===== src/rtl/pc_redirect_unit_pkg.sv =====
// Shared types and defaults for the fetch-stage PC redirect unit.
// Imported by the arbiter and the top-level PC register.
package pc_redirect_unit_pkg;

  localparam int PC_WIDTH_DEF = 16;
  localparam int NUM_SRC_DEF  = 3;
  localparam int PC_STEP_DEF  = 1;

  localparam logic PC_JUMP_ENABLE  = 1'b1;
  localparam logic PC_JUMP_DISABLE = 1'b0;

  typedef enum logic {
    ST_RUN  = 1'b0,
    ST_HOLD = 1'b1
  } state_e;

  function automatic int src_w(input int n);
    return (n <= 1) ? 1 : $clog2(n);
  endfunction

endpackage


===== src/rtl/pc_redirect_arb.sv =====
// Fixed-priority redirect arbiter: lowest source index wins.
// Purely combinational; returns the winner's index and target.
module pc_redirect_arb
  import pc_redirect_unit_pkg::*;
#(
  parameter int PC_WIDTH = PC_WIDTH_DEF,
  parameter int NUM_SRC  = NUM_SRC_DEF,
  parameter int SRC_W    = src_w(NUM_SRC)
) (
  input  logic [NUM_SRC-1:0]          valid_i,
  input  logic [NUM_SRC*PC_WIDTH-1:0] target_i,
  output logic                        any_valid_o,
  output logic [SRC_W-1:0]            win_idx_o,
  output logic [PC_WIDTH-1:0]         win_target_o
);

  // Scan from lowest priority upward so the lowest index is the last write.
  always_comb begin
    any_valid_o  = 1'b0;
    win_idx_o    = '0;
    win_target_o = '0;
    for (int k = NUM_SRC - 1; k >= 0; k--) begin
      if (valid_i[k]) begin
        any_valid_o  = 1'b1;
        win_idx_o    = SRC_W'(k);
        win_target_o = target_i[k*PC_WIDTH +: PC_WIDTH];
      end
    end
  end

endmodule


===== src/rtl/pc_redirect_unit.sv =====
// Architectural PC register with prioritised redirects.
// Redirects seen during a stall are parked and replayed on release.
module pc_redirect_unit
  import pc_redirect_unit_pkg::*;
#(
  parameter int                 PC_WIDTH = PC_WIDTH_DEF,
  parameter int                 NUM_SRC  = NUM_SRC_DEF,
  parameter logic [PC_WIDTH-1:0] RESET_PC = '0,
  parameter int                 PC_STEP  = PC_STEP_DEF,
  parameter int                 SRC_W    = src_w(NUM_SRC)
) (
  input  logic                        clk,
  input  logic                        rst,
  input  logic                        stall_i,
  input  logic [NUM_SRC-1:0]          redirect_valid_i,
  input  logic [NUM_SRC*PC_WIDTH-1:0] redirect_target_i,
  output logic [PC_WIDTH-1:0]         pc_o,
  output logic [PC_WIDTH-1:0]         pc_add_o,
  output logic                        flush_o,
  output logic                        pending_o,
  output logic [SRC_W-1:0]            redirect_src_o
);

  state_e              state_q, state_d;
  logic [PC_WIDTH-1:0] pc_q, pc_d;
  logic                flush_q, flush_d;
  logic [SRC_W-1:0]    src_q, src_d;
  logic [PC_WIDTH-1:0] pend_tgt_q, pend_tgt_d;
  logic [SRC_W-1:0]    pend_idx_q, pend_idx_d;

  logic                live_v;
  logic [SRC_W-1:0]    live_idx;
  logic [PC_WIDTH-1:0] live_tgt;
  logic [PC_WIDTH-1:0] pc_add;
  logic                jump;

  assign pc_add = pc_q + PC_WIDTH'(PC_STEP);

  pc_redirect_arb #(
    .PC_WIDTH (PC_WIDTH),
    .NUM_SRC  (NUM_SRC),
    .SRC_W    (SRC_W)
  ) u_arb (
    .valid_i      (redirect_valid_i),
    .target_i     (redirect_target_i),
    .any_valid_o  (live_v),
    .win_idx_o    (live_idx),
    .win_target_o (live_tgt)
  );

  // State, PC and pending registers; reset wins over everything else.
  always_ff @(posedge clk) begin
    if (rst) begin
      state_q    <= ST_RUN;
      pc_q       <= RESET_PC;
      flush_q    <= 1'b0;
      src_q      <= '0;
      pend_tgt_q <= '0;
      pend_idx_q <= '0;
    end else begin
      state_q    <= state_d;
      pc_q       <= pc_d;
      flush_q    <= flush_d;
      src_q      <= src_d;
      pend_tgt_q <= pend_tgt_d;
      pend_idx_q <= pend_idx_d;
    end
  end

  // Next state: park on a stalled redirect, leave once the stall drops.
  always_comb begin
    state_d = state_q;
    unique case (state_q)
      ST_RUN:  if (stall_i && live_v) state_d = ST_HOLD;
      ST_HOLD: if (!stall_i)          state_d = ST_RUN;
      default: state_d = ST_RUN;
    endcase
  end

  // Datapath: pick at most one PC load source per cycle.
  always_comb begin
    pc_d       = pc_q;
    flush_d    = 1'b0;
    src_d      = src_q;
    pend_tgt_d = pend_tgt_q;
    pend_idx_d = pend_idx_q;
    jump       = PC_JUMP_DISABLE;
    unique case (state_q)
      ST_RUN: begin
        if (!stall_i) begin
          if (live_v) begin
            jump  = PC_JUMP_ENABLE;
            pc_d  = live_tgt;
            src_d = live_idx;
          end else begin
            pc_d = pc_add;
          end
        end else if (live_v) begin
          pend_tgt_d = live_tgt;
          pend_idx_d = live_idx;
        end
      end
      ST_HOLD: begin
        if (stall_i) begin
          if (live_v && (live_idx < pend_idx_q)) begin
            pend_tgt_d = live_tgt;
            pend_idx_d = live_idx;
          end
        end else begin
          jump = PC_JUMP_ENABLE;
          if (live_v && (live_idx <= pend_idx_q)) begin
            pc_d  = live_tgt;
            src_d = live_idx;
          end else begin
            pc_d  = pend_tgt_q;
            src_d = pend_idx_q;
          end
          pend_tgt_d = '0;
          pend_idx_d = '0;
        end
      end
      default: ;
    endcase
    flush_d = jump;
  end

  // Outputs: all registered except the sequential adder.
  always_comb begin
    pc_o           = pc_q;
    pc_add_o       = pc_add;
    flush_o        = flush_q;
    pending_o      = (state_q == ST_HOLD);
    redirect_src_o = src_q;
  end

endmodule

===== config.mk =====
export PLATFORM = asap7
export DESIGN_NAME = pc_redirect_unit
export DESIGN_NICKNAME = d
export VERILOG_FILES = /design/src/rtl/pc_redirect_unit_pkg.sv /design/src/rtl/pc_redirect_arb.sv /design/src/rtl/pc_redirect_unit.sv
export SDC_FILE = /design/constraint.sdc
export NUM_CORES = 1
export LEC_CHECK = 0
export ABC_AREA = 1
export ABC_CLOCK_PERIOD_IN_PS = 350
export BUFFER_PORTS_ARGS = -buffer_cell BUFx2_ASAP7_75t_R
export CORE_ASPECT_RATIO = 0.6
export CORE_MARGIN = 2
export CORE_UTILIZATION = 35
export CORNER = TC
export DETAILED_ROUTE_END_ITERATION = 6
export SKIP_LAST_GASP = 1
export SYNTH_ARGS = -nofsm -noshare
export SYNTH_HDL_FRONTEND = slang
export SYNTH_SLANG_ARGS = --single-unit

===== constraint.sdc =====
# times in ps, capacitances in fF
create_clock -name clk -period 350 [get_ports clk]
set_clock_uncertainty 20 [all_clocks]
set_input_delay 17.5 -clock clk [delete_from_list [all_inputs] [get_ports clk]]
set_output_delay 17.5 -clock clk [all_outputs]
set_load 1 [all_outputs]

===== asap7_excerpts/config.mk =====
# Excerpt of asap7/config.mk
# A value set with ?= is a default, which the design's own settings replace.
export DONT_USE_CELLS          = *x1p*_ASAP7* *xp*_ASAP7*
export DONT_USE_CELLS          += SDF* ICG*
export PLACE_DENSITY ?= 0.60
export MIN_ROUTING_LAYER       ?= M2
export MIN_CLK_ROUTING_LAYER   ?= M4
export MAX_ROUTING_LAYER       ?= M7

===== asap7_excerpts/tech.lef =====
# Excerpt of asap7/lef/asap7_tech_1x_201209.lef
LAYER M1
  TYPE ROUTING ;
  DIRECTION VERTICAL ;
  PITCH 0.036 ;
  WIDTH 0.018 ;
END M1
LAYER M2
  TYPE ROUTING ;
  DIRECTION HORIZONTAL ;
  WIDTH 0.018 ;
  PITCH 0.045 0.036 ;
END M2
LAYER M3
  TYPE ROUTING ;
  DIRECTION VERTICAL ;
  PITCH 0.036 ;
  WIDTH 0.018 ;
END M3
LAYER M4
  TYPE ROUTING ;
  DIRECTION HORIZONTAL ;
  PITCH 0.048 ;
  WIDTH 0.024 ;
END M4
LAYER M5
  TYPE ROUTING ;
  DIRECTION VERTICAL ;
  PITCH 0.048 ;
  WIDTH 0.024 ;
END M5
LAYER M6
  TYPE ROUTING ;
  DIRECTION HORIZONTAL ;
  PITCH 0.064 ;
  WIDTH 0.032 ;
END M6
LAYER M7
  TYPE ROUTING ;
  DIRECTION VERTICAL ;
  PITCH 0.064 ;
  WIDTH 0.032 ;
  TYPE ROUTING ;
  DIRECTION VERTICAL ;
END M7
# Excerpt of asap7/lef/asap7sc7p5t_28_R_1x_220121a.lef
SITE asap7sc7p5t
  CLASS CORE ;
  SIZE 0.054 BY 0.270 ;
END asap7sc7p5t

===== asap7_excerpts/setRC.tcl =====
# Excerpt of asap7/setRC.tcl
# kohm/um and fF/um, for estimates until the routed wires are extracted.
set_layer_rc -layer M2 -resistance 4.62311E-02 -capacitance 1.84542E-01
set_layer_rc -layer M3 -resistance 3.63251E-02 -capacitance 1.53955E-01
set_layer_rc -layer M4 -resistance 2.03083E-02 -capacitance 1.89434E-01
set_layer_rc -layer M5 -resistance 1.93005E-02 -capacitance 1.71593E-01
set_layer_rc -layer M6 -resistance 1.18619E-02 -capacitance 1.76146E-01
set_layer_rc -layer M7 -resistance 1.25311E-02 -capacitance 1.47030E-01
set_wire_rc -signal -resistance 3.23151E-02 -capacitance 1.73323E-01
set_wire_rc -clock -resistance 5.13971E-02 -capacitance 1.44549E-01

===== asap7_excerpts/cells.lib =====
/* Parts of the Liberty data used for synthesis and timing (excerpt, values as in the source). It
   holds, for a selection of cell families, the type with the most instances after synthesis (run
   1). It also covers part of the worst setup path after synthesis (run 1). Some of that path's arcs
   have their delay table, with only the index points near the path's slews and loads. The other
   tables are samples, cut to their first index points. All files have the units and conditions of
   the first. Everything else is left out. */
/* asap7/lib/NLDM/asap7sc7p5t_AO_RVT_TT_nldm_211120.lib.gz */
library (asap7sc7p5t_AO_RVT_TT_nldm_211120) {
  delay_model : table_lookup;
  capacitive_load_unit (1,ff);
  leakage_power_unit : "1pW";
  time_unit : "1ps";
  voltage_unit : "1V";
  nom_temperature : 25;
  nom_voltage : 0.7;
  operating_conditions (PVT_0P7V_25C) {
    process : 1;
    temperature : 25;
    voltage : 0.7;
  }
  lu_table_template (delay_template_7x7_x1) {
    variable_1 : input_net_transition;
    variable_2 : total_output_net_capacitance;
  }
  power_lut_template (power_template_7x7_x1) {
    variable_1 : input_transition_time;
    variable_2 : total_output_net_capacitance;
  }
  cell (AOI21x1_ASAP7_75t_R) {
    area : 0.11664;
    leakage_power () {
      value : 126.959;
    }
    pin (Y) {
      direction : output;
      function : "(!A1 * !B) + (!A2 * !B)";
      max_capacitance : 23.04;
      timing () {
        related_pin : "A2";
        timing_sense : negative_unate;
        timing_type : combinational;
        cell_rise (delay_template_7x7_x1) {
          index_1 ("10, 20");
          index_2 ("0.36, 0.72, 1.44");
          values ( \
            "10.205, 11.6247, 14.4887", \
            "12.4691, 14.1163, 17.1697" \
          );
        }
      }
      internal_power () {
        related_pin : "B";
        when : "(!A1 * !A2)";
        rise_power (power_template_7x7_x1) {
          index_1 ("5, 10");
          index_2 ("0.36, 0.72");
          values ( \
            "0.253657, 0.257604", \
            "0.247912, 0.252821" \
          );
        }
      }
    }
    pin (A1) {
      direction : input;
      capacitance : 1.11252;
    }
    pin (A2) {
      direction : input;
      capacitance : 0.963289;
    }
    pin (B) {
      direction : input;
      capacitance : 1.13437;
    }
  }
}
/* asap7/lib/NLDM/asap7sc7p5t_INVBUF_RVT_TT_nldm_220122.lib.gz */
library (asap7sc7p5t_INVBUF_RVT_TT_nldm_211120) {
  lu_table_template (delay_template_7x7_x1) {
    variable_1 : input_net_transition;
    variable_2 : total_output_net_capacitance;
  }
  cell (INVx1_ASAP7_75t_R) {
    area : 0.04374;
    leakage_power () {
      value : 51.1588;
    }
    pin (Y) {
      direction : output;
      function : "!A";
      max_capacitance : 46.08;
      timing () {
        related_pin : "A";
        timing_sense : negative_unate;
        timing_type : combinational;
        cell_fall (delay_template_7x7_x1) {
          index_1 ("10, 20, 40, 80");
          index_2 ("0.72, 1.44, 2.88");
          values ( \
            "7.71302, 10.1596, 14.8368", \
            "10.1061, 13.3743, 18.4017", \
            "13.269, 17.8226, 24.5832", \
            "17.3575, 23.7179, 33.1966" \
          );
        }
      }
    }
    pin (A) {
      direction : input;
      capacitance : 0.619928;
    }
  }
}
/* asap7/lib/NLDM/asap7sc7p5t_SEQ_RVT_TT_nldm_220123.lib */
library (asap7sc7p5t_SEQ_RVT_TT_nldm_220123) {
  lu_table_template (delay_template_7x7) {
    variable_1 : input_net_transition;
    variable_2 : total_output_net_capacitance;
  }
  cell (DFFHQNx1_ASAP7_75t_R) {
    area : 0.2916;
    pin (QN) {
      direction : output;
      function : "IQN";
      max_capacitance : 46.08;
      timing () {
        related_pin : "CLK";
        timing_sense : non_unate;
        timing_type : rising_edge;
        cell_rise (delay_template_7x7) {
          index_1 ("5, 10, 20");
          index_2 ("2.88, 5.76, 11.52");
          values ( \
            "59.6949, 73.0025, 96.6372", \
            "61.4278, 74.7336, 98.3684", \
            "64.6866, 77.9935, 101.628" \
          );
        }
      }
    }
    pin (CLK) {
      direction : input;
      capacitance : 0.474736;
    }
    pin (D) {
      direction : input;
      capacitance : 0.558822;
    }
    ff (IQN,IQNN) {
      clocked_on : "CLK";
      next_state : "!D";
    }
  }
}
/* asap7/lib/NLDM/asap7sc7p5t_SIMPLE_RVT_TT_nldm_211120.lib.gz */
library (asap7sc7p5t_SIMPLE_RVT_TT_nldm_211120) {
  lu_table_template (delay_template_7x7_x1) {
    variable_1 : input_net_transition;
    variable_2 : total_output_net_capacitance;
  }
  cell (NAND2x1_ASAP7_75t_R) {
    area : 0.08748;
    leakage_power () {
      value : 91.2355;
    }
    pin (Y) {
      direction : output;
      function : "(!A) + (!B)";
      max_capacitance : 46.08;
      timing () {
        related_pin : "B";
        timing_sense : negative_unate;
        timing_type : combinational;
        cell_rise (delay_template_7x7_x1) {
          index_1 ("10, 20, 40");
          index_2 ("0.72, 1.44, 2.88");
          values ( \
            "10.162, 13.1686, 19.0423", \
            "13.3084, 16.7799, 22.6515", \
            "17.7759, 22.5123, 29.8862" \
          );
        }
      }
    }
    pin (A) {
      direction : input;
      capacitance : 0.990183;
    }
    pin (B) {
      direction : input;
      capacitance : 0.990331;
    }
  }
  cell (NOR2x1_ASAP7_75t_R) {
    area : 0.08748;
    leakage_power () {
      value : 82.0628;
    }
    pin (Y) {
      direction : output;
      function : "(!A * !B)";
      max_capacitance : 46.08;
      timing () {
        related_pin : "A";
        timing_sense : negative_unate;
        timing_type : combinational;
        cell_rise (delay_template_7x7_x1) {
          index_1 ("10, 20");
          index_2 ("1.44, 2.88");
          values ( \
            "13.9278, 19.6124", \
            "16.6966, 22.4117" \
          );
        }
      }
    }
    pin (A) {
      direction : input;
      capacitance : 1.00136;
    }
    pin (B) {
      direction : input;
      capacitance : 1.01718;
    }
  }
  cell (NOR2x2_ASAP7_75t_R) {
    area : 0.1458;
    pin (Y) {
      direction : output;
      function : "(!A * !B)";
      max_capacitance : 92.16;
      timing () {
        related_pin : "A";
        timing_sense : negative_unate;
        timing_type : combinational;
        cell_fall (delay_template_7x7_x1) {
          index_1 ("40, 80");
          index_2 ("2.88, 5.76, 11.52, 23.04");
          values ( \
            "21.9103, 27.9938, 37.7915, 56.8479", \
            "29.2631, 37.7358, 50.7992, 71.1425" \
          );
        }
      }
    }
    pin (A) {
      direction : input;
      capacitance : 1.93079;
    }
    pin (B) {
      direction : input;
      capacitance : 2.05083;
    }
  }
}

After elaboration in Yosys (flattened, before gate mapping). Cells that the tools add are included.

Bits in registers: 38. Input port bits: 54.

Add/subtract/negate cells: 1. Magnitude comparators: 2. Equal/unequal tests: 5. Multiplexer cells: 35. Bitwise logic cells: 1. Reduce and logical (&&, ||, !) cells: 6.

Operators with widths (number): 16-bit 2-to-1 mux (11); 16-bit case mux with 2 select lines (2); 2-bit 2-to-1 mux (10); 16-bit by 1-bit adder with 16-bit output (second input constant) (1); 1-bit 2-to-1 mux (8); 2-bit != test (second input constant) (4); 2-bit case mux with 2 select lines (2); 3-bit AND reduction (2); 1-bit case mux with 2 select lines (2); 1-bit logical AND (3); 3-bit by 2-bit != test with 1-bit output (second input constant) (1); 2-bit <= comparator (1); 2-bit < comparator (1); 2-bit AND reduction (1); 1-bit inverter (1).

Longest topological paths before layout. Gate-level depths: netlist (run 1).

Depth in word-level cells: 8. Depth in mapped cells: 11.

Modules after synthesis. Synthesis (run 1) repeated with hierarchy kept, for this count alone.

Cell total of the unflattened synthesis: 436. Area total of the unflattened synthesis: 50.607 um2.

By module, submodules not included: pc_redirect_unit (times used 1, cells an instance 361, area each 41.422 um2, sequential area each 11.081 um2); pc_redirect_arb (times used 1, cells an instance 75, area each 9.185 um2, sequential area each 0.000 um2).

Worst setup path after synthesis (run 1). No wires, ideal clock.

Path kind: reg2reg. From: register pc_q[0] (netlist: pc_o[0]). To: register pc_q[13] (netlist: pc_o[13]). Setup time: 20.6 ps. Arrival: 234.6 ps. Setup slack: 74.7 ps. Cell stages (with the launch flop): 9. Clock period less this slack: 275.3 ps. Cell sequence: DFFHQNx1 NOR2x2 NAND2x1 NOR2x2 NAND2x1 INVx1 NOR2x1 AOI21x1 AOI21x1.

Longest elaborated chain between the ends: 4.

RTL lines: from (decl) (RTL line pc_redirect_unit.sv:25) `logic [PC_WIDTH-1:0] pc_q, pc_d;`; from (signal assigned) (RTL line pc_redirect_unit.sv:62) `pc_q <= pc_d;`; 16-bit by 1-bit adder with 16-bit output (RTL line pc_redirect_unit.sv:37) `assign pc_add = pc_q + PC_WIDTH'(PC_STEP);`; named net pc_add_o[13] (RTL line pc_redirect_unit.sv:18) `output logic [PC_WIDTH-1:0] pc_add_o,`; 16-bit 2-to-1 mux (RTL line pc_redirect_unit.sv:91) `if (live_v) begin`; 16-bit 2-to-1 mux (RTL line pc_redirect_unit.sv:90) `if (!stall_i) begin`; 16-bit case mux with 2 select lines (RTL line pc_redirect_unit.sv:88) `unique case (state_q)`.

The timed path passes the listed nets, and every way through them passes these cells. The select of a mux whose other input is x is not followed. A chain may end at the register's enable or synchronous reset.

Worst setup path after layout (run 1).
From: register pc_q[5] (netlist: pc_o[5]). To: output pc_add_o[14].

Longest elaborated chain between the ends: 1.

RTL lines (RTL line): 16-bit by 1-bit adder with 16-bit output (pc_redirect_unit.sv:37); to (decl) (pc_redirect_unit.sv:18).

Every way passes these cells.

Cells and area after synthesis (run 1), for the excerpt's cell types.
Cells by type: INVx1 (number 73, area of all instances 3.193 um2); NOR2x1 (number 63, area of all instances 5.511 um2); AOI21x1 (number 49, area of all instances 5.715 um2); NAND2x1 (number 47, area of all instances 4.112 um2); DFFHQNx1 (number 38, area of all instances 11.081 um2); NOR2x2 (number 9, area of all instances 1.312 um2); other types (20) (number 161, area of all instances 16.913 um2); total (number 440, area of all instances 47.837 um2).

Cell delays on the worst setup path before layout (run 1). No wires, ideal clock.

Path kind: reg2reg. Launch clock arrival: 0.0 ps.

Arcs: DFFHQNx1 (pins CLK to QN, edges rise to rise, input slew 0.0 ps, load 4.89 fF, arc delay 67.3 ps, arrival at the output 67.3 ps); NOR2x2 (pins A to Y, edges rise to fall, input slew 53.6 ps, load 4.16 fF, arc delay 27.5 ps, arrival at the output 94.7 ps); NAND2x1 (pins A to Y, edges fall to rise, input slew 29.0 ps, load 3.65 fF, arc delay 31.1 ps, arrival at the output 125.8 ps); NOR2x2 (pins A to Y, edges rise to fall, input slew 41.4 ps, load 6.59 fF, arc delay 29.8 ps, arrival at the output 155.6 ps); NAND2x1 (pins B to Y, edges fall to rise, input slew 33.5 ps, load 2.16 fF, arc delay 24.1 ps, arrival at the output 179.7 ps); INVx1 (pins A to Y, edges rise to fall, input slew 28.0 ps, load 1.00 fF, arc delay 12.8 ps, arrival at the output 192.5 ps); NOR2x1 (pins A to Y, edges fall to rise, input slew 13.7 ps, load 1.96 fF, arc delay 17.0 ps, arrival at the output 209.6 ps); AOI21x1 (pins A2 to Y, edges rise to fall, input slew 23.1 ps, load 0.96 fF, arc delay 12.3 ps, arrival at the output 221.8 ps); AOI21x1 (pins A2 to Y, edges fall to rise, input slew 17.6 ps, load 0.56 fF, arc delay 12.8 ps, arrival at the output 234.6 ps).

Arrival: 234.6 ps. Data required time: 309.4 ps. Setup slack: 74.7 ps.

==> results of run 1 <==
[per-layer routing]
| layer | track usage [%] | wire (µm) | vias up |
|---|---|---|---|
| M4 | 2.72 | 121 | 52 |
| M5 | 1.69 | 62 | 0 |
| M3 | 10.3 | 490 | 188 |
| M2 | 14.3 | 547 | 1995 |
| M7 | 0 | 0 | - |
| M1 | - | - | 1586 |
| M6 | 0 | 0 | 0 |
[final timing paths]
path	start	end	slack (ps)	cells past startpoint
max	pc_o[5]	pc_add_o[14]	12	7
min	redirect_valid_i[1]	redirect_src_o[0]	1	4
max reg2reg	pending_o	redirect_src_o[0]	69	7
min reg2reg	redirect_src_o[0]	redirect_src_o[0]	47	2
[power by group]
part / internal, W / switching (W)
Combinational: 0.0000560 / 0.0000709
Clock: 0.0000415 / 0.0000440
Sequential: 0.000140 / 0.00000900
[what timing repair did]
action                                 CTS  global route
resized for setup                        3             3
hold buffers                            17             0
endpoints found under the hold margin   23             0
setup endpoints to repair                6             4
pin swaps                                1             1
setup buffers                            4             4
[logic make-up after synthesis]
| group | synth area share, % |
|---|---|
| AO/OA/AOI/OAI | 28.6 |
| XOR/XNOR | 1.68 |
| buffers and inverters | 11.9 |
| flip-flops | 23.2 |
| AND/OR/NAND/NOR | 34.7 |
[through the flow]
stage,power [W],cells,worst slack (ps)
finish,0.000361,615,11.9
detailed placement,0.000276,582,49.4
global route,0.000374,615,-0.649
global placement,0.000276,582,54.3
CTS,0.000362,611,2.70
floorplan,0.000249,440,74.7
[registers in the layout, summed over array words and instances (netlist names)]
signal,count
pc_o,16
flush_o,1
pend_idx_q,2
pend_tgt_q,16
pending_o,1
redirect_src_o,2
[final cells by class]
cell class | count | area [µm²]
Clock buffer | 8 | 0.860
Sequential cell | 38 | 11.1
Tap cell | 64 | 1.87
Fill cell | 708 | 71.8
Timing Repair Buffer | 123 | 9.21
Multi-Input combinational cell | 304 | 31.3
Inverter | 78 | 3.57
[worst reg2reg max path, stage by stage, from the launching register on]
cell,delay (ps)
DFFHQNx1,77
INVx2,38
NOR2x1,22
INVx1,27
NAND2x1,32
INVx1,20
OA21x2,22
AOI21x1,11
[synthesized netlist by cell type]
cell type | n | area (µm²)
AND3x1 | 11 | 0.962
BUFx3 | 2 | 0.175
INVx8 | 1 | 0.146
NOR3x1 | 1 | 0.160
BUFx2 | 12 | 0.875
AOI22x1 | 1 | 0.146
BUFx6f | 3 | 0.437
AND4x1 | 1 | 0.102
INVx1 | 73 | 3.19
XOR2x2 | 5 | 0.802
INVx2 | 4 | 0.233
NOR2x2 | 9 | 1.31
BUFx5 | 1 | 0.117
OA21x2 | 13 | 1.33
OR2x2 | 3 | 0.262
NAND3x1 | 6 | 0.962
AO21x1 | 22 | 1.92
AOI21x1 | 49 | 5.72
DFFHQNx1 | 38 | 11.1
AND2x2 | 30 | 2.62
NOR2x1 | 63 | 5.51
NAND2x1 | 47 | 4.11
AND2x4 | 3 | 0.437
BUFx12f | 2 | 0.525
NAND2x2 | 1 | 0.146
OAI21x1 | 39 | 4.55
==> reports/results.tsv, run 1 <==
stage	metric	value	unit
run_status	status	complete, no violations	
logic_synthesis	synth.distinct_cells	26	
pwr	vdd_drop_max	1.79	mV
worst_setup_path	slowest_delay	76	ps
route	viasPerCell	6.21	
job	cap_violations	0	
clock_tree	cts_tree	built	
worst_setup_path	crit_required	313	ps
clock_tree	path_clk_slew	23	ps
sta	setup_viol	0	
logic_synthesis	yosysWarningCount	1	
placement	place_area	54.9	µm²
min_path	hold_class	input pin to flop	
pwr	leakagePower	47.5	nW
clock_tree	htreeDepth	2	
route	avgRoutedWirePerCell	1.99	µm
sta	slew_headroom	74.6	%
final_layout	final_cell_mix	BUFx2 (106), INVx1 (73), NOR2x1 (62)	
worst_setup_path	start_kind	flop	
logic_synthesis	synth_nets	494	
floorplan	core-area	130	µm²
grt	grt_overflow_total	0	
sta	fmax	2960	MHz
worst_setup_path	path_max_fanout	8	
final_layout	area_growth	21.1	%
clock_tree	root_buffer	BUFx4	
final_layout	final_util	44.6	%
placement	gp_congestion	0.569	
sta	fin_crit	338	ps
route	antenna_left	0	
route	drt-pass1-iter-count	3	
worst_setup_path	arrival	301	ps
worst_setup_path	cp.buffers_inverters	1	
logic_synthesis	syn_inst	440	
grt	grt_pass1_vias	3675	
logic_synthesis	seq_area_frac_synth	23.2	%
sta	hold_viol_final	0	
floorplan	initial_core_util	36.9	%
logic_synthesis	syn_area_per_cell	0.109	µm²
clock_tree	max-clock-path-buffers	2	
route	drtIter0Drc	45	
pwr	power_density	6240	mW/mm²
logic_synthesis	synth_seq_cells	38	
clock_tree	clock_latency	57	ps
floorplan	rows	32	
floorplan	dieHeight	13.1	µm
sta	slew_violations	0	
final_layout	final_area	57.9	µm²
floorplan	die_w	19.1	µm
route	totalWireLength	1220	µm
worst_setup_path	crit_family	simple AND/OR/NAND/NOR gates	
placement	dp_hpwl	1030	µm
grt	grt_pass1_wl	1890	µm
sta	fin_crit_sh	96.6	%
placement	io_buffers	89	
worst_setup_path	crit_type	flop to output pin	
floorplan	die-area	249	µm²
final_layout	num_antenna_cells	0	
final_layout	nets	604	
floorplan	io_pins	90	
worst_setup_path	crit_chain	NOR2x1, NAND2x1, NOR2x2, NAND2x1, NOR2x1, OR2x2, BUFx2	
route	drc	0	
sta	worstMarginPinSlew	81.3	ps
worst_setup_path	end_kind	output pin	
grt	grt_max_degree	28	
sta	whs	1.02	ps
clock_tree	numCtsBuffers	5	
final_layout	layout_commonest_cell	BUFx2	
route	vias	3821	
sta	rsz0062_at_grt	true	
final_layout	layout-drive-gt1-share	37.4	%
worst_setup_path	critical_path.slowest_cell	DFFHQNx1	
grt	grt_usage	5.94	%
sta	fin_setup_tns	0	ps
clock_tree	cts_sinks	38	
logic_synthesis	syn_area	47.8	µm²
Power figures use the tool's default switching activity.
==> inputs of run 2 (changes only) <==
- MAX_ROUTING_LAYER: not set -> M5
- PLACE_DENSITY: not set -> 0.56
==> run 2 against run 1 <==
Cell count is 0.65% lower. Sequential power hardly changed. Critical path depth stayed put. Via count is 0.21% higher. Final area is 0.78% lower. First-iteration DRC count is 2.2% lower. Worst hold slack worse by 0.21 ps.
==> reports/results.tsv, run 2 (synthesis gave the netlist of run 1 again) <==
stage	metric	value	unit	change
run_status	status	complete, no violations		
final_layout	nFillCells	716		+1.1%
final_layout	num_antenna_cells	0		unchanged
floorplan	die_w	19.1	µm	unchanged
min_path	hold_class	input pin to flop		
grt	grt_pass1_vias	3658		-0.46%
clock_tree	root_buffer	BUFx4		
route	vias	3829		+0.21%
worst_setup_path	crit_type	flop to output pin		
grt	grt_pass1_wl	1900	µm	+0.53%
grt	grt_max_degree	28		unchanged
placement	gp_congestion	0.581		+2.2%
route	drc	0		unchanged
placement	io_buffers	89		unchanged
sta	rsz0062_at_grt	false		
final_layout	layout_commonest_cell	BUFx2		
sta	fin_crit_sh	96.7	%	+0.12 points
pwr	vdd_drop_max	1.81	mV	+1.5%
final_layout	layout-drive-gt1-share	36.9	%	-0.46 points
sta	fin_crit	338	ps	+0.404 ps
placement	dp_hpwl	1020	µm	-0.73%
worst_setup_path	path_max_fanout	8		unchanged
worst_setup_path	crit_start	pc_o[6]		
floorplan	die-area	249	µm²	unchanged
floorplan	initial_core_util	36.9	%	unchanged
sta	fin_setup_tns	0	ps	unchanged
clock_tree	path_clk_slew	25	ps	+2 ps
sta	setup_viol	0		unchanged
floorplan	io_pins	90		unchanged
final_layout	nets	600		-0.66%
worst_setup_path	arrival	301	ps	about the same
floorplan	core-area	130	µm²	unchanged
floorplan	dieHeight	13.1	µm	unchanged
final_layout	final_cell_mix	BUFx2 (110), INVx1 (73), NOR2x1 (62)		
pwr	power_density	6180	mW/mm²	-0.82%
worst_setup_path	rr_startpoint	pending_o		
clock_tree	clock_latency	57	ps	about the same
route	totalWireLength	1250	µm	+2.5%
route	antenna_left	0		unchanged
clock_tree	max-clock-path-buffers	2		unchanged
grt	grt_usage	7.93	%	+2.0 points
route	avgRoutedWirePerCell	2.05	µm	+3.2%
grt	grt_overflow_total	0		unchanged
clock_tree	htreeDepth	2		unchanged
sta	worstMarginPinSlew	93.0	ps	+11.8 ps
route	drt-pass1-iter-count	3		unchanged
final_layout	area_growth	20.1	%	
worst_setup_path	crit_required	313	ps	about the same
job	cap_violations	0		unchanged
pwr	leakagePower	46.5	nW	-2.0%
floorplan	rows	32		unchanged
route	drtIter0Drc	44		-2.2%
worst_setup_path	start_kind	flop		
clock_tree	numCtsBuffers	5		unchanged
route	viasPerCell	6.27		+0.87%
worst_setup_path	end_kind	output pin		
sta	slew_headroom	70.9	%	-3.7 points
clock_tree	cts_tree	built		
sta	hold_viol_final	0		unchanged
final_layout	ff_latch_area	11.1	µm²	unchanged
final_layout	multi_input_area	31.3	µm²	unchanged
sta	slew_violations	0		unchanged
sta	fmax	2950	MHz	-0.12%
min_path	min-delay-start	redirect_target_i[26]		
pwr	power	0.000355	W	-1.6%
clock_tree	cts_sinks	38		unchanged
run 2: cell types whose count changed in the layout (fill, tap and decap cells not counted):
cell,change
BUFx6f,+1
BUFx3,-7
BUFx2,+4
BUFx4f,-3
INVx3,+1
run 2: critical path: stages, from the launching register on:
cell and delay, ps:
DFFHQNx1 80, NOR2x1 24, NAND2x1 20, NOR2x2 26
NAND2x1 27, NOR2x1 19, OR2x2 26, BUFx2 19
run 2: what timing repair did:
item	4_1_cts	5_1_grt
hold buffers	19	0
setup buffers	3	1
endpoints found under the hold margin	23	0
resized for setup	2	4
pin swaps	1	0
setup endpoints to repair	4	3
run 2: layer usage:
metal | vias up | track usage [%] | wire [µm]
M7 | - | - | 0
M6 | 0 | - | 0
M5 | 0 | 2.39 | 81
M4 | 62 | 2.66 | 110
M3 | 186 | 9.97 | 485
M2 | 2003 | 14.9 | 576
M1 | 1578 | - | -
run 2: final cells by class:
class / count / area share, %
Clock inverter: 1 / 0.127
Tap cell: 64 / 3.25
Sequential cell: 38 / 19.3
Multi-Input combinational cell: 304 / 54.5
Inverter: 78 / 6.22
Clock buffer: 7 / 1.14
Timing Repair Buffer: 119 / 15.5
run 2: stage by stage:
stage               setup WS, ps  cell area, µm²  instances  util (%)  hold WS (ps)
floorplan                   74.7            47.8        440         -          21.3
global placement            54.0            54.7        580      42.2          35.3
detailed placement          52.4            54.7        580      42.2          35.9
CTS                         4.93            57.2        610      44.1         0.186
global route               0.492            57.5        611      44.3         0.649
finish                      11.5            57.5        611      44.3         0.811
run 2: final timing paths:
kind / slack [ps] / depth (start not counted) / to
min reg2reg: 47 / 2 / redirect_src_o[1]
max reg2reg: 53 / 4 / pend_tgt_q[14]
max: 12 / 7 / pc_add_o[14]
min: 0.8 / 5 / pend_tgt_q[10]
run 2: power by group:
part / internal, W / switching [W] / leakage (nW)
Clock: 0.0000327 / 0.0000470 / 0.810
Sequential: 0.000140 / 0.00000897 / 8.66
Combinational: 0.0000556 / 0.0000713 / 37.1
Total: 0.000228 / 0.000127 / 46.5
==> inputs of run 3 (changes only) <==
--- a/config.mk
+++ b/config.mk
@@ -13,4 +13,5 @@
 export CORE_UTILIZATION = 35
 export CORNER = TC
+export CTS_CLUSTER_DIAMETER = 40
 export DETAILED_ROUTE_END_ITERATION = 6
 export MAX_ROUTING_LAYER = M5
--- a/constraint.sdc
+++ b/constraint.sdc
@@ -4,3 +4,3 @@
 set_input_delay 17.5 -clock clk [delete_from_list [all_inputs] [get_ports clk]]
 set_output_delay 17.5 -clock clk [all_outputs]
-set_load 1 [all_outputs]
+set_load 0.5 [all_outputs]
==> run 3 against run 2 <==
Count of clock-buffer cells in the layout rose by 1. Non-clock buffer count up 5. Wire length decreased by 1.5%. Critical path depth did not move.
==> reports/results.tsv, run 3 (synthesis gave the netlist of run 1 again) <==
stage	metric	value	unit	change
run_status	status	complete, no violations		
pwr	power_density	6760	mW/mm²	+9.3%
sta	fin_setup_tns	0	ps	unchanged
grt	grt_usage	7.89	%	-0.037 points
clock_tree	clock_latency	57	ps	about the same
route	vias	3826		-0.078%
job	cap_violations	0		unchanged
floorplan	io_pins	90		unchanged
worst_setup_path	arrival	302	ps	about the same
worst_setup_path	crit_required	313	ps	about the same
route	wl_m2	544	µm	-5.6%
worst_setup_path	end_kind	output pin		
sta	fin_crit_sh	97.1	%	+0.40 points
grt	grt_pass1_vias	3758		+2.7%
worst_setup_path	path_max_fanout	4		-4
grt	grt_pass1_wl	1900	µm	+0.32%
floorplan	die-area	249	µm²	unchanged
route	drtIter0Drc	56		+27%
final_layout	layout-drive-gt1-share	37.1	%	+0.21 points
worst_setup_path	r2r_slack	54	ps	about the same
final_layout	area_growth	21.9	%	
route	drc	0		unchanged
pwr	leakagePower	47.8	nW	+2.8%
sta	worstMarginPinSlew	94.0	ps	+0.979 ps
final_layout	layout_commonest_cell	BUFx2		
sta	fmax	2940	MHz	-0.41%
sta	fin_crit	340	ps	+1.39 ps
floorplan	dieHeight	13.1	µm	unchanged
sta	slew_violations	0		unchanged
sta	slew_headroom	70.6	%	-0.31 points
clock_tree	htreeDepth	2		unchanged
route	avgRoutedWirePerCell	2.00	µm	-2.3%
route	dr_wl_m4	114	µm	+3.6%
floorplan	initial_core_util	36.9	%	unchanged
final_layout	final_util	45.0	%	+0.65 points
final_layout	nets	605		+0.83%
clock_tree	cts_tree	built		
sta	setup_viol	0		unchanged
floorplan	core-area	130	µm²	unchanged
clock_tree	path_clk_slew	24	ps	about the same
route	wl_m3	495	µm	+2.1%
min_path	hold_class	input pin to flop		
route	antenna_left	0		unchanged
floorplan	rows	32		unchanged
sta	hold_viol_final	0		unchanged
placement	dp_hpwl	1020	µm	-0.38%
final_layout	final_cell_mix	BUFx2 (112), INVx1 (73), NOR2x1 (62)		
final_layout	nFillCells	718		+0.28%
grt	grt_overflow_total	0		unchanged
route	totalWireLength	1240	µm	-1.5%
clock_tree	cts_sinks	38		unchanged
worst_setup_path	start_kind	flop		
clock_tree	max-clock-path-buffers	2		unchanged
worst_setup_path	crit_type	flop to output pin		
clock_tree	root_buffer	BUFx4		
grt	grt_max_degree	28		unchanged
route	drt-pass1-iter-count	3		unchanged
route	viasPerCell	6.21		-0.89%
placement	io_buffers	89		unchanged
placement	gp_congestion	0.588		+1.1%
floorplan	die_w	19.1	µm	unchanged
pwr	vdd_drop_max	2.10	mV	+16%
final_layout	num_antenna_cells	0		unchanged
clock_tree	numCtsBuffers	5		unchanged
==> run 3: timing repair <==
| item | 4_1_cts | 5_1_grt |
|---|---|---|
| hold buffers | 23 | 0 |
| setup endpoints to repair | 4 | 5 |
| endpoints found under the hold margin | 25 | 0 |
| pin swaps | 1 | 0 |
| resized for setup | 2 | 2 |
| setup buffers | 3 | 2 |
==> run 3: routing by layer <==
layer / global-route usage, % / share of wire (%) / vias to the layer above
M1: - / - / 1588
M2: 14.3 / 44 / 2004
M3: 10.3 / 40 / 171
M4: 2.91 / 9.2 / 63
M5: 2.18 / 6.4 / 0
M6: - / 0 / 0
M7: - / 0 / -
==> run 3: power breakdown <==
part / switching, W / leakage [nW] / total (W) / internal [W]
sequential: 0.00000902 / 8.60 / 0.000149 / 0.000140
clock: 0.0000484 / 1.76 / 0.000120 / 0.0000714
combinational: 0.0000693 / 37.5 / 0.000126 / 0.0000563
==> run 3: worst paths after layout <==
kind / start / end / depth (start not counted)
worst min register to register: redirect_src_o[0] / redirect_src_o[0] / 2
worst min-delay path: redirect_valid_i[1] / redirect_src_o[0] / 4
worst max register to register: pending_o / pend_tgt_q[2] / 4
worst max-delay path: pc_o[3] / pc_add_o[15] / 7
==> run 3: area by class of cell <==
type	instances	area, µm²	area share, %
flip-flops and latches	38	11.1	19.0
repair buffers	124	9.27	15.9
well taps	64	1.87	3.20
inverters	78	3.57	6.13
clock buffers	8	1.27	2.18
multi-input cells	304	31.2	53.6
==> run 3: worst max-delay path, stage by stage, from the launching register on <==
cell	delay, ps
DFFHQNx1	73
NOR2x1	31
NAND2x1	37
NOR2x2	25
NAND3x1	19
NOR2x1	16
OR2x2	25
BUFx2	18
==> run 3: metrics by stage <==
| stage | power [W] | setup WS, ps | area (µm²) | hold WS, ps | std cells |
|---|---|---|---|---|---|
| 3_5_place_dp | 0.000274 | 51.3 | 54.7 | 34.9 | 580 |
| 2_1_floorplan | 0.000247 | 80.9 | 47.8 | 21.3 | 440 |
| 3_3_place_gp | 0.000274 | 53.8 | 54.7 | 34.9 | 580 |
| 6_report | 0.000394 | 10.1 | 58.3 | 0.328 | 616 |
| 5_1_grt | 0.000408 | -1.71 | 58.3 | 0.866 | 616 |
| 4_1_cts | 0.000396 | 2.84 | 58.0 | 0.0562 | 614 |
